$ cat src/rtl/reg_8_16b_reader.sv
// reg_8_16b_reader
//
// Read-side companion to the 8x16 register bank. Serves the bank's eight
// parallel register outputs through a single registered valid/ready beat
// slot. Two access kinds:
//   - single random reads (rd_req/rd_sel), acknowledged combinationally;
//   - a dump that streams r0..r7 in order, ending with rd_last on idx 7.
// A write snooped in the same cycle a beat loads replaces the register
// value, so the consumer always sees the post-edge contents.
//
// Ports:
//   clk          in   system clock, rising edge
//   rst          in   asynchronous reset, active-low
//   r0_in..r7_in in   current contents of bank registers 0..7
//   wr_en        in   bank write enable (snooped)
//   wr_sel       in   bank write select (snooped)
//   wr_data      in   bank write data (snooped)
//   rd_req       in   single-read request
//   rd_sel       in   register index for single read
//   dump_start   in   start sequential dump of r0..r7
//   rd_ready     in   consumer accepts current beat
//   req_ack      out  rd_req accepted this cycle (combinational)
//   rd_valid     out  rd_data/rd_idx/rd_last valid
//   rd_data      out  read data (registered)
//   rd_idx       out  index of register in rd_data
//   rd_last      out  final beat of a dump
//   busy         out  high while dumping
module reg_8_16b_reader #(
    parameter int WIDTH = 16
) (
    input  logic             clk,
    input  logic             rst,
    input  logic [WIDTH-1:0] r0_in,
    input  logic [WIDTH-1:0] r1_in,
    input  logic [WIDTH-1:0] r2_in,
    input  logic [WIDTH-1:0] r3_in,
    input  logic [WIDTH-1:0] r4_in,
    input  logic [WIDTH-1:0] r5_in,
    input  logic [WIDTH-1:0] r6_in,
    input  logic [WIDTH-1:0] r7_in,
    input  logic             wr_en,
    input  logic [2:0]       wr_sel,
    input  logic [WIDTH-1:0] wr_data,
    input  logic             rd_req,
    input  logic [2:0]       rd_sel,
    input  logic             dump_start,
    input  logic             rd_ready,
    output logic             req_ack,
    output logic             rd_valid,
    output logic [WIDTH-1:0] rd_data,
    output logic [2:0]       rd_idx,
    output logic             rd_last,
    output logic             busy
);

    typedef enum logic {
        IDLE = 1'b0,
        DUMP = 1'b1
    } state_t;

    state_t           r_state;
    state_t           w_state_nxt;
    logic [2:0]       r_cnt;
    logic [2:0]       w_cnt_nxt;
    logic             r_valid;
    logic [WIDTH-1:0] r_data;
    logic [2:0]       r_idx;
    logic             r_last;

    logic             w_slot_free;
    logic             w_load;
    logic [2:0]       w_load_idx;
    logic             w_load_last;
    logic [WIDTH-1:0] w_reg_val;
    logic [WIDTH-1:0] w_load_data;

    // The slot can take a new beat when empty or when its beat leaves now.
    assign w_slot_free = !r_valid || rd_ready;

    always_comb begin
        case (w_load_idx)
            3'd0:    w_reg_val = r0_in;
            3'd1:    w_reg_val = r1_in;
            3'd2:    w_reg_val = r2_in;
            3'd3:    w_reg_val = r3_in;
            3'd4:    w_reg_val = r4_in;
            3'd5:    w_reg_val = r5_in;
            3'd6:    w_reg_val = r6_in;
            default: w_reg_val = r7_in;
        endcase
    end

    // Same-cycle write to the register being loaded wins: the bank will hold
    // wr_data after this edge, and that is what the consumer must see.
    assign w_load_data = (wr_en && (wr_sel == w_load_idx)) ? wr_data : w_reg_val;

    always_comb begin
        w_state_nxt = r_state;
        w_cnt_nxt   = r_cnt;
        w_load      = 1'b0;
        w_load_idx  = 3'd0;
        w_load_last = 1'b0;
        req_ack     = 1'b0;
        case (r_state)
            IDLE: begin
                // dump_start outranks rd_req; the entry cycle loads nothing.
                if (dump_start && w_slot_free) begin
                    w_state_nxt = DUMP;
                    w_cnt_nxt   = 3'd0;
                end else if (rd_req && w_slot_free) begin
                    req_ack    = 1'b1;
                    w_load     = 1'b1;
                    w_load_idx = rd_sel;
                end
            end
            DUMP: begin
                // Counter only advances on a load, so back-pressure stalls it.
                if (w_slot_free) begin
                    w_load      = 1'b1;
                    w_load_idx  = r_cnt;
                    w_load_last = (r_cnt == 3'd7);
                    if (r_cnt == 3'd7) begin
                        w_state_nxt = IDLE;
                        w_cnt_nxt   = 3'd0;
                    end else begin
                        w_cnt_nxt = r_cnt + 3'd1;
                    end
                end
            end
            default: begin
                w_state_nxt = IDLE;
                w_cnt_nxt   = 3'd0;
            end
        endcase
    end

    always_ff @(posedge clk or negedge rst) begin
        if (!rst) begin
            r_state <= IDLE;
            r_cnt   <= 3'd0;
        end else begin
            r_state <= w_state_nxt;
            r_cnt   <= w_cnt_nxt;
        end
    end

    // Output slot: payload changes only on a load, so it holds under stall.
    always_ff @(posedge clk or negedge rst) begin
        if (!rst) begin
            r_valid <= 1'b0;
            r_data  <= '0;
            r_idx   <= 3'd0;
            r_last  <= 1'b0;
        end else if (w_load) begin
            r_valid <= 1'b1;
            r_data  <= w_load_data;
            r_idx   <= w_load_idx;
            r_last  <= w_load_last;
        end else if (rd_ready) begin
            r_valid <= 1'b0;
        end
    end

    assign rd_valid = r_valid;
    assign rd_data  = r_data;
    assign rd_idx   = r_idx;
    assign rd_last  = r_last;
    assign busy     = (r_state == DUMP);

endmodule

$ cat config.mk
export PLATFORM = ihp-sg13g2
export DESIGN_NAME = reg_8_16b_reader
export DESIGN_NICKNAME = d
export VERILOG_FILES = /design/src/rtl/reg_8_16b_reader.sv
export SDC_FILE = /design/constraint.sdc
export NUM_CORES = 1
export LEC_CHECK = 0
export ABC_AREA = 1
export BUFFER_PORTS_ARGS = -buffer_cell sg13g2_buf_2
export CORE_ASPECT_RATIO = 0.5
export CORE_MARGIN = 20
export CORE_UTILIZATION = 50
export CTS_CLUSTER_DIAMETER = 120
export DETAILED_ROUTE_END_ITERATION = 12
export GPL_TIMING_DRIVEN = 0
export PLACE_DENSITY_LB_ADDON = 0.2
export SYNTH_ARGS = -nofsm -noshare
export SYNTH_HDL_FRONTEND = slang
export SYNTH_SLANG_ARGS = --single-unit
$ cat constraint.sdc
create_clock -name clk -period 2.1 [get_ports clk]
set_input_delay 0.21 -clock clk [delete_from_list [all_inputs] [get_ports clk]]
set_output_delay 0.21 -clock clk [all_outputs]
set_load 0.01 [all_outputs]
# Word-level counts from Yosys, hierarchy flattened
# Cells that the tools add are included.
# Widths: inputs -> output; s select.
[word_totals]
reg_bits = 25
in_bits = 156
out_inout_bits = 23
wordCells = 49
[classes]
addsub = 1
eq_ne = 10
n_mux = 23
bitwise = 1
n_reduce_logical = 8
[op_table]
columns = ["op", "n"]
rows = [
  ["$pmux 16 s7", 1],
  ["$mux 3", 6],
  ["$mux 16", 1],
  ["$eq 3x3->1 const B", 4],
  ["$pmux 3 s2", 2],
  ["$mux 1", 11],
  ["$eq 3x2->1 const B", 2],
  ["$pmux 1 s2", 2],
  ["$add 3x1->3 const B", 1],
  ["$eq 3x1->1 const B", 1],
  ["$eq 3x3->1", 1],
  ["$logic_and 1x1->1", 3],
  ["$logic_not 3->1", 1],
  ["$ne 2x1->1 const B", 1],
  ["$ne 2x2->1 const B", 1],
  ["$reduce_and 2->1", 1],
  ["$reduce_bool 2->1", 1],
  ["$logic_not 1->1", 1],
  ["$logic_or 1x1->1", 1],
  ["$not 1->1", 1],
]

# Longest topological paths before layout
# Gate-level depths: netlist of the first run.
[depth]
word_depth = 9
mapped_depth = 17

# Least setup slack after synthesis of the first run
# No wires, ideal clock.
[synth_path]
kind = "input to register"
startpoint = "in rd_ready"
endpoint = "reg r_data[15] (netlist: rd_data[15])"
setup_time_ns = 0.117
arrival_ns = 1.271
required_ns = 1.983
path_slack_ns = 0.712
stages = 13
cell_sequence = "inv_1 nand2_2 nand4_1 o21ai_1 buf_2 xnor2_1 nand2_1 nor2_2 inv_4 buf_4 nand3_1 nand2_1 nand2_1"
[synth_via]
elab_chain_cells = 8
elab_cells_between_ends = 22
cone_classes = "eq/ne (7); mux (10); reduce/logical (5)"
[synth_lines]
columns = ["item", "line_no", "source"]
rows = [
  ["from (decl)", "47", "input logic rd_ready,"],
  ["$logic_or 1x1->1 (*)", "78", "assign w_slot_free = !r_valid || rd_ready;"],
  ["$logic_and 1x1->1", "110", "end else if (rd_req && w_slot_free) begin"],
  ["$mux 3", "110", ""],
  ["$mux 3", "107", "if (dump_start && w_slot_free) begin"],
  ["$pmux 3 s2", "104", "case (r_state)"],
  ["$eq 3x3->1, or another cell as far along", "81", "case (w_load_idx)"],
  ["$pmux 16 s7 or $logic_and 1x1->1 (tied branches)", "81, 95", ""],
  ["$mux 16", "95", "assign w_load_data = (wr_en && (wr_sel == w_load_idx)) ? wr_data : w_reg_val;"],
  ["to (signal assigned)", "156", "r_data <= w_load_data;"],
  ["to (decl)", "66", "logic [WIDTH-1:0] r_data;"],
]
# Every way passes the cells marked *; elsewhere a longest branch is shown, timed or not.
# A chain may end at the register's enable or synchronous reset.

# Final worst setup path of the first run
[layout_path]
startpoint = "reg r_state (netlist: busy)"
endpoint = "reg r_data[11] (netlist: rd_data[11])"
[layout_via]
elab_chain_cells = 5
elab_cells_between_ends = 14
cone_classes = "eq/ne (7); mux (4); bitwise (1); reduce/logical (2)"
[layout_lines]
columns = ["item", "line_no", "source"]
rows = [
  ["from (decl)", "61", "state_t r_state;"],
  ["from (signal assigned)", "142", "r_state <= w_state_nxt;"],
  ["$not 1->1", "--", ""],
  ["$pmux 3 s2", "104", ""],
  ["$eq 3x3->1, or another cell as far along", "81", ""],
  ["$pmux 16 s7 or $logic_and 1x1->1 (tied branches)", "81, 95", ""],
  ["$mux 16", "95", ""],
]
# Parallel ways exist; a longest one is shown, timed or not.

==> metrics, run 1 <==
status=completed; PwrDens=roughly 510 mW/mm^2; Sinks on Clock Net=25; Port Buffers=178; setup violators final=0; Total Nets Final=between 800 and 900; Seq pwr share=a little under a third; Crit Path Max Fanout=8; DIE AREA=around 0.019 mm^2; Routed WL=around 17000 um; Clock Latency Late Sink=190 ps; num rows=17; cells on worst reg2reg path=15; Initial DRC Count=around 210; routed length on Metal4=about 850 um; drt wl/cell=~26 um; Levels on crit path=15; Metal3 wire length=just over 8000 um; slowest CP cell=nor2_1; clk buf depth=2; R2R Path Start=busy; antenna violations before repair=0; CP delay by family, top=simple AND/OR/NAND/NOR gates; Util after Layout=between 70% and 80%; Initial Util=between 50 and 60%; period utilisation layout=88.62%; Slew HR=about 89%; Fill cells=a little under 500; Power Total=approximately 3.4 mW; Seq/Total Area, Yosys=between 20% and 30%; maxcap violations=0; DR vias/cell=5.532; worst hold endpoint=rd_data[8]; first-pass GRT wire length=roughly 25000 um; Yosys top cell by area=nand3_1; DR vias=3668; Yosys top cell area share=between 20 and 30%; Core Area=about 0.0087 mm^2; Fmax=537.3 MHz; Crit Path Class=reg2reg; GP Congestion=~0.63; Startpoint Class=flip-flop; Final Cell Area=~0.0066 mm^2; Area contributors post-synth=nand3_1, dfrbpq_1, nand2_1, nor2_1, a21oi_1; CP Data Required Time=2170 ps; crit path capture type=flip-flop; Syn Nets=about 590; Die Ht=around 110 um; Yosys cell types=20; skew final=around 4.4 ps; Syn Area/Cell=10.46 um^2; fraction of layout cells with a size suffix above 1=31.37%; # diodes=0; drt drc=0; All-Layer GR Usage=between 10% and 20%; Layout area overhead=43.90%; Sw Share=a little under half; Hold Crit Class=in2reg; switching power=roughly 1.5 mW; total negative slack=0 ps; GRT overflow=0; maximum number of pins on one net before global-route repair=9; Worst Tran Pin Value=286.1 ps; Num CTS Buffers=5; max-fanout violation count=0; Gate Count Post-Synth=438; Logic pwr share=63.0%; CP bufs+invs=5; CTS clk-pin slew, worst paths=approximately 40 ps; Max stage delay on crit path=about 250 ps; Hold Path Stages=5; Cell Area, Synth=roughly 0.0046 mm^2; cell-internal power=roughly 1.9 mW; reg-to-reg endpoint=rd_data[11]; Top Ports=179; flop2flop setup slack=between 200 and 250 ps; Final HPWL DP=between 10000 and 15000 um; Worst Hold Launch=wr_data[8]; Antenna Violating Nets Remaining=0; Tapcell Cnt=0; die width=175.4 um; #FFs+latches synth=25; Lkg Pwr=160.7 nW; clock share of power=5.7%; Final min period=1861 ps; final hold vios=0; worst vdd ir=10160 uV; vias in the first global route=3600; Crit path arrival time=a little under 2000 ps; Detailed Routing Iterations Pass 1=4; RSZ-0062 raised after global routing=false; H-tree level count=2; Routed Metal2 length=about 8100 um; Clock Tree Root=buf_4; Slew Limit Fails=0; CP cell instances=inv_1 > nand4_1 > buf_4 > buf_1 > nor2b_1 > nor2b_1 > nor2_1 > buf_1 > buf_1 > nand3_1 > nand2_1 > nor2_2 > nand3_1 > nand2_1 > nand2_1; YS warnings=1; TritonCTS clock tree=built; area post-placement=around 0.0065 mm^2
==> cells by family after synthesis <==
family | count (synthesis) | share of synthesized area, %
AOI/OAI and AO/OA | 26 | 5.463
xor gates and xnor gates | 3 | 0.9501
buffers and inverters | 63 | 9.699
DFF | 25 | 26.72
and+or+nand+nor | 321 | 57.17
==> sequential cells by signal, summed over array words and instances, names as in the netlist <==
signal,cells
rd_last,1
rd_data,16
rd_idx,3
busy,1
r_cnt,3
rd_valid,1
==> layer usage <==
metal	share of wire [%]	global-route usage, %	vias up
Metal4	5.0	0.2048	4
Metal3	47	20.05	160
Metal1	-	-	1913
Metal2	48	29.08	1591
Metal5	0.22	0	-
==> power groups by stage <==
stage	combinational [mW]	sequential (mW)	clock, mW
floorplan	1.19	1.10	0
global placement	1.89	1.06	0
detailed placement	2.08	1.07	0
CTS	2.09	1.07	0.195
global route	2.38	1.08	0.216
finish	2.14	1.06	0.192
==> worst max path at each step <==
stage          startpoint     endpoint  slack [ps]
6_report             busy  rd_data[11]         240
5_1_grt              busy  rd_data[10]          40
3_5_place_dp     rd_ready  rd_data[11]          40
3_3_place_gp     rd_ready  rd_data[12]         310
4_1_cts              busy  rd_data[11]          70
2_1_floorplan    rd_ready  rd_data[15]         710
==> area by class of cell <==
cell class | instances | area (um^2) | share of cell area (%)
flip-flops and latches | 25 | 1225 | 18.57
plain buffers | 31 | 261.3 | 3.961
clock buffers | 5 | 72.58 | 1.100
multi-input cells | 350 | 2918 | 44.24
inverters | 32 | 183.3 | 2.779
clock inverters | 3 | 16.33 | 0.2476
repair buffers | 217 | 1920 | 29.11
==> metrics by stage <==
stage | std cells | hold WS [ps] | worst slack [ps]
2_1_floorplan | 438 | 267.5 | 711.7
3_3_place_gp | 616 | 281.4 | 305.4
3_5_place_dp | 652 | 284.7 | 37.68
4_1_cts | 660 | 260.0 | 73.51
5_1_grt | 663 | 264.8 | 37.20
6_report | 663 | 265.9 | 239.0
==> worst register-to-register path: stages, from the launching register on <==
cell      delay (ps)
dfrbpq_1         220
inv_1             70
nand4_1          100
buf_4            110
buf_1             70
nor2b_1           60
nor2b_1           80
nor2_1           250
buf_1            180
buf_1            210
nand3_1          110
nand2_1           70
nor2_2            50
nand3_1           50
nand2_1           80
nand2_1           50
==> cell usage after synthesis <==
library cell  instances
dfrbpq_1             25
a21oi_1              19
nand2_1             122
inv_4                 1
buf_8                 1
inv_2                 2
nand2_2               1
buf_4                 1
a21o_1                4
buf_1                22
nor2_2                2
o21ai_1               3
nand2b_1              1
nand4_1               1
nor2_1               43
nand3_1             147
buf_2                 7
nor2b_1               4
inv_1                29
xnor2_1               3
==> cell usage in the layout, fill, tap and decap left out <==
cell        n
inv_4       1
a21o_1      4
o21ai_1     3
buf_8       1
nand2_2     1
nand3_1   147
a21oi_1    19
nand2b_1    1
inv_2       2
nand4_1     1
nor2_2      3
nor2_1     42
xnor2_1     3
buf_2     193
buf_4       7
buf_1      52
inv_1      32
dfrbpq_1   25
nand2_1   122
nor2b_1     4
==> repair_timing <==
| item | CTS | global route |
|---|---|---|
| endpoints found under the setup margin | 0 | 15 |
| setup buffers | 0 | 3 |
| hold buffers | 0 | 0 |
| resized for setup | 0 | 9 |
(Power assumes the default switching activity.)
==> inputs of run 2 (changes only) <==
--- a/config.mk
+++ b/config.mk
@@ -9,7 +9,7 @@
 export BUFFER_PORTS_ARGS = -buffer_cell sg13g2_buf_2
 export CORE_ASPECT_RATIO = 0.5
 export CORE_MARGIN = 20
-export CORE_UTILIZATION = 50
+export CORE_UTILIZATION = 35
 export CTS_CLUSTER_DIAMETER = 120
 export DETAILED_ROUTE_END_ITERATION = 12
 export GPL_TIMING_DRIVEN = 0
==> constraint.sdc (replaced) <==
create_clock -name clk -period 2.4 [get_ports clk]
set_input_delay 0.48 -clock clk [delete_from_list [all_inputs] [get_ports clk]]
set_output_delay 0.48 -clock clk [all_outputs]
set_load 0.01 [all_outputs]
==> metrics, run 2 (synthesis gave the netlist of run 1 again) <==
Worst Tran Pin Value=~260 ps; Total Nets Final=815; GRT overflow=0; CTS clk-pin slew, worst paths=about 30 ps; # diodes=0; footprint of the multi-input gates=between 0.002 and 0.003 mm^2; Crit Path Max Fanout=8; H-tree level count=2; maxcap violations=0; Clock Latency Late Sink=between 100 and 150 ps; Core Area=0.01219 mm^2; skew final=1.524 ps; Final min period=between 2000 and 2500 ps; Metal2 GRT Util=23.68%; Crit path arrival time=approximately 2200 ps; Detailed Routing Iterations Pass 1=5; Top Usage Layer GRT=Metal2; Layout area overhead=43.86%; Metal4 Use GR=0%; reg-to-reg endpoint=rd_data[12]; Initial Util=a little under two fifths; Antenna Violating Nets Remaining=0; Setup Fix Bufs, Post-CTS=0; Fmax=between 400 and 500 MHz; drt wl/cell=27.52 um; most frequent cells in the layout=buf_2, nand3_1, nand2_1; num rows=20; maximum number of pins on one net before global-route repair=9; Clock Tree Root=buf_8; register area=around 0.0012 mm^2; Hold Crit Class=reg2reg; cells on worst reg2reg path=14; Crit Path Class=in2reg; Port Buffers=between 150 and 200; DIE AREA=0.02440 mm^2; vias in the first global route=3710; R2R Path Start=busy; most common cell after layout, fill and taps aside=buf_2; setup violators final=0; clk buf depth=2; period utilisation layout=roughly nine tenths; DR vias/cell=5.374; Final WS setup=roughly 270 ps; Num CTS Buffers=5; Slew HR=about 90%; Routed WL=about 18000 um; Metal3 GRT Util=16.69%; final hold vios=0; Lkg Pwr=approximately 370 nW; Power Total=3.071 mW; GP Congestion=between 0.5 and 0.6; worst hold endpoint=r_cnt[2]; Die Ht=120.9 um; Hold-fix buffers, CTS=0; Initial DRC Count=170; antenna violations before repair=0; DR vias=3547; post_cts resized=0; All-Layer GR Usage=9.853%; Slew Limit Fails=0; post-place setup slack=roughly 110 ps; worst vdd ir=about 8200 uV; crit path capture type=flip-flop; total negative slack=0 ps; max reg flops=16; flop2flop setup slack=440 ps; Tapcell Cnt=0; drt drc=0; first-pass GRT wire length=26590 um; Fin Hold WS=289.4 ps; CP Data Required Time=around 2400 ps; Final HPWL DP=between 15000 and 20000 um; RSZ-0062 raised after global routing=false; die width=201.8 um; PwrDens=between 400 and 500 mW/mm^2; Top Ports=~180; max-fanout violation count=0; fraction of layout cells with a size suffix above 1=a little under a third; Startpoint Class=input pin; Worst Hold Launch=r_cnt[2]; Sinks on Clock Net=25; Fill cells=811; status=completed; TritonCTS clock tree=built; Hold Path Stages=2
==> run 2: cell count changes in the layout (fill, tap and decap cells not counted), sizes merged <==
cell,before,now
buf,253,250
==> run 2: through the flow <==
step                cell area, um^2  instances  util, %
detailed placement             6459        652    52.98
CTS                            6594        660    54.08
global placement               6198        616    50.83
finish                         6594        660    54.08
global route                   6594        660    54.08
floorplan                      4583        438        -
==> run 2: power breakdown <==
part / internal [mW] / switching (mW)
clock network: 0.158 / 0.105
registers: 0.863 / 0.0663
logic: 0.672 / 1.21
total: 1.69 / 1.38
==> run 2: cell type report <==
| type | instances | share of cell area [%] |
|---|---|---|
| Buffer | 31 | 3.963 |
| Multi-Input combinational cell | 350 | 44.19 |
| Sequential cell | 25 | 18.57 |
| Clock inverter | 3 | 0.2477 |
| Timing Repair Buffer | 214 | 28.45 |
| Inverter | 32 | 2.779 |
| Clock buffer | 5 | 1.789 |
==> run 2: worst max-delay path, stage by stage <==
cell	delay, ps
buf_2	50
inv_1	30
nand2_2	50
nand4_1	230
o21ai_1	170
buf_2	150
inv_2	50
buf_1	140
buf_1	130
buf_1	170
nand3_1	80
nand2_1	60
nor2_1	120
nand3_1	140
nand2_1	60
nand2_1	40
==> run 2: metal layers <==
| metal | wire (um) | part of all wire [%] |
|---|---|---|
| Metal5 | 0 | 0 |
| Metal3 | 8572 | 47 |
| Metal2 | 9044 | 50 |
| Metal4 | 550 | 3.0 |
==> run 2: worst max path at each step <==
stage / to / start / cells past startpoint / slack [ps]
final: rd_data[12] / rd_ready / 16 / 270
after global routing: rd_data[11] / rd_ready / 16 / 100
after CTS: rd_data[12] / rd_ready / 16 / 260
after detailed placement: rd_data[12] / rd_ready / 16 / 110
after global placement: rd_data[11] / rd_ready / 14 / 270
after floorplan: rd_data[15] / rd_ready / 13 / 740
==> inputs of run 3 (changes only) <==
--- a/config.mk
+++ b/config.mk
@@ -12,7 +12,6 @@
 export CORE_UTILIZATION = 35
 export CTS_CLUSTER_DIAMETER = 120
 export DETAILED_ROUTE_END_ITERATION = 12
-export GPL_TIMING_DRIVEN = 0
 export PLACE_DENSITY_LB_ADDON = 0.2
 export SYNTH_ARGS = -nofsm -noshare
 export SYNTH_HDL_FRONTEND = slang
==> metrics, run 3 (synthesis gave the netlist of run 1 again) <==
Setup Fix Bufs, Post-CTS=0; Crit Path Class=in2reg; RSZ-0062 raised after global routing=false; Initial Util=37.59%; # diodes=0; flop2flop setup slack=600 ps; Slew Limit Fails=0; Clock Latency Late Sink=around 140 ps; Tapcell Cnt=0; Final WS setup=between 400 and 500 ps; Crit path arrival time=roughly 2000 ps; Routed WL=between 15000 and 20000 um; Die Ht=120.9 um; Final min period=a little under 2000 ps; num rows=20; CP Data Required Time=around 2400 ps; Initial DRC Count=174; post-place setup slack=291.9 ps; Clock Tree Root=buf_8; setup violators final=0; most frequent cells in the layout=buf_2, nand3_1, nand2_1; PwrDens=454.3 mW/mm^2; worst vdd ir=between 10000 and 15000 uV; post_cts resized=0; GP Congestion=between 0.6 and 0.7; vias in the first global route=about 3700; Port Buffers=178; max reg flops=16; Total Nets Final=804; fraction of layout cells with a size suffix above 1=30.66%; final hold vios=0; Num CTS Buffers=5; Startpoint Class=input pin; Core Area=about 0.012 mm^2; Power Total=approximately 3.0 mW; drt wl/cell=approximately 26 um; Final HPWL DP=approximately 15000 um; status=completed; maxcap violations=0; first-pass GRT wire length=between 20000 and 25000 um; Fmax=just over 500 MHz; dpl cells=641; CTS clk-pin slew, worst paths=30 ps; Detailed Routing Iterations Pass 1=4; period utilisation layout=82.34%; TritonCTS clock tree=built; Hold Crit Class=reg2reg; drt drc=0; clk buf depth=2; Slew HR=around 84%; Non-Filler Instances=between 600 and 700; Antenna Violating Nets Remaining=0; max-fanout violation count=0; GRT overflow=0; die width=201.8 um; Layout area overhead=42.83%; Worst Tran Pin Value=approximately 410 ps; H-tree level count=2; antenna violations before repair=0; Crit Path Max Fanout=8; Lkg Pwr=between 300 and 400 nW; Top Ports=179; All-Layer GR Usage=a little under a tenth; DR vias/cell=5.276; Util after Layout=a little over half; most common cell after layout, fill and taps aside=buf_2; Hold-fix buffers, CTS=0; Sinks on Clock Net=25; maximum number of pins on one net before global-route repair=9; DIE AREA=0.02440 mm^2; skew final=~2.2 ps; crit path capture type=flip-flop; total negative slack=0 ps; DR vias=3424
-- run 3: critical path, cell delays in order --
cell and delay, ps:
buf_2 50, inv_1 30, nand2_2 50, nand4_1 120, buf_1 130, nor2b_1 70, nor2b_1 70, nor2_1 340
buf_8 180, buf_1 120, nand3_1 90, nand2_1 60, nor2_1 40, nand3_1 60, nand2_1 80, nand2_1 40
-- run 3: metal layers --
layer	GRT usage, %	wire length, um	up-vias
Metal5	0	0	-
Metal4	0.2667	255	0
Metal3	15.58	7898	46
Metal2	21.01	8516	1499
Metal1	-	-	1879
-- run 3: where the power goes --
group	internal [mW]	switching, mW
clock network	0.158	0.103
logic	0.684	1.10
registers	0.863	0.0697
-- run 3: stage by stage --
| step | instance area, um^2 | hold WS [ps] |
|---|---|---|
| floorplan | 4583 | 267.5 |
| global placement | 6412 | 281.1 |
| detailed placement | 6412 | 284.8 |
| CTS | 6546 | 292.9 |
| global route | 6546 | 317.5 |
| finish | 6546 | 292.3 |
-- run 3: final timing paths --
kind | cells past startpoint | endpoint | start
hold / removal | 2 | rd_data[0] | rd_data[0]
max in group asynchronous | 2 | r_cnt[1] | rst
min in group asynchronous | 1 | rd_data[9] | rst
setup / recovery | 16 | rd_data[8] | rd_ready
setup reg to reg | 14 | rd_data[8] | busy
hold reg to reg | 2 | rd_data[0] | rd_data[0]
-- run 3: final cells by class --
cell class | instances | area, um^2
Fill cell | 809 | 5646
Multi-Input combinational cell | 350 | 2914
Timing Repair Buffer | 234 | 2090
Sequential cell | 25 | 1225
Inverter | 32 | 183.3
Clock buffer | 5 | 117.9
Clock inverter | 3 | 16.33
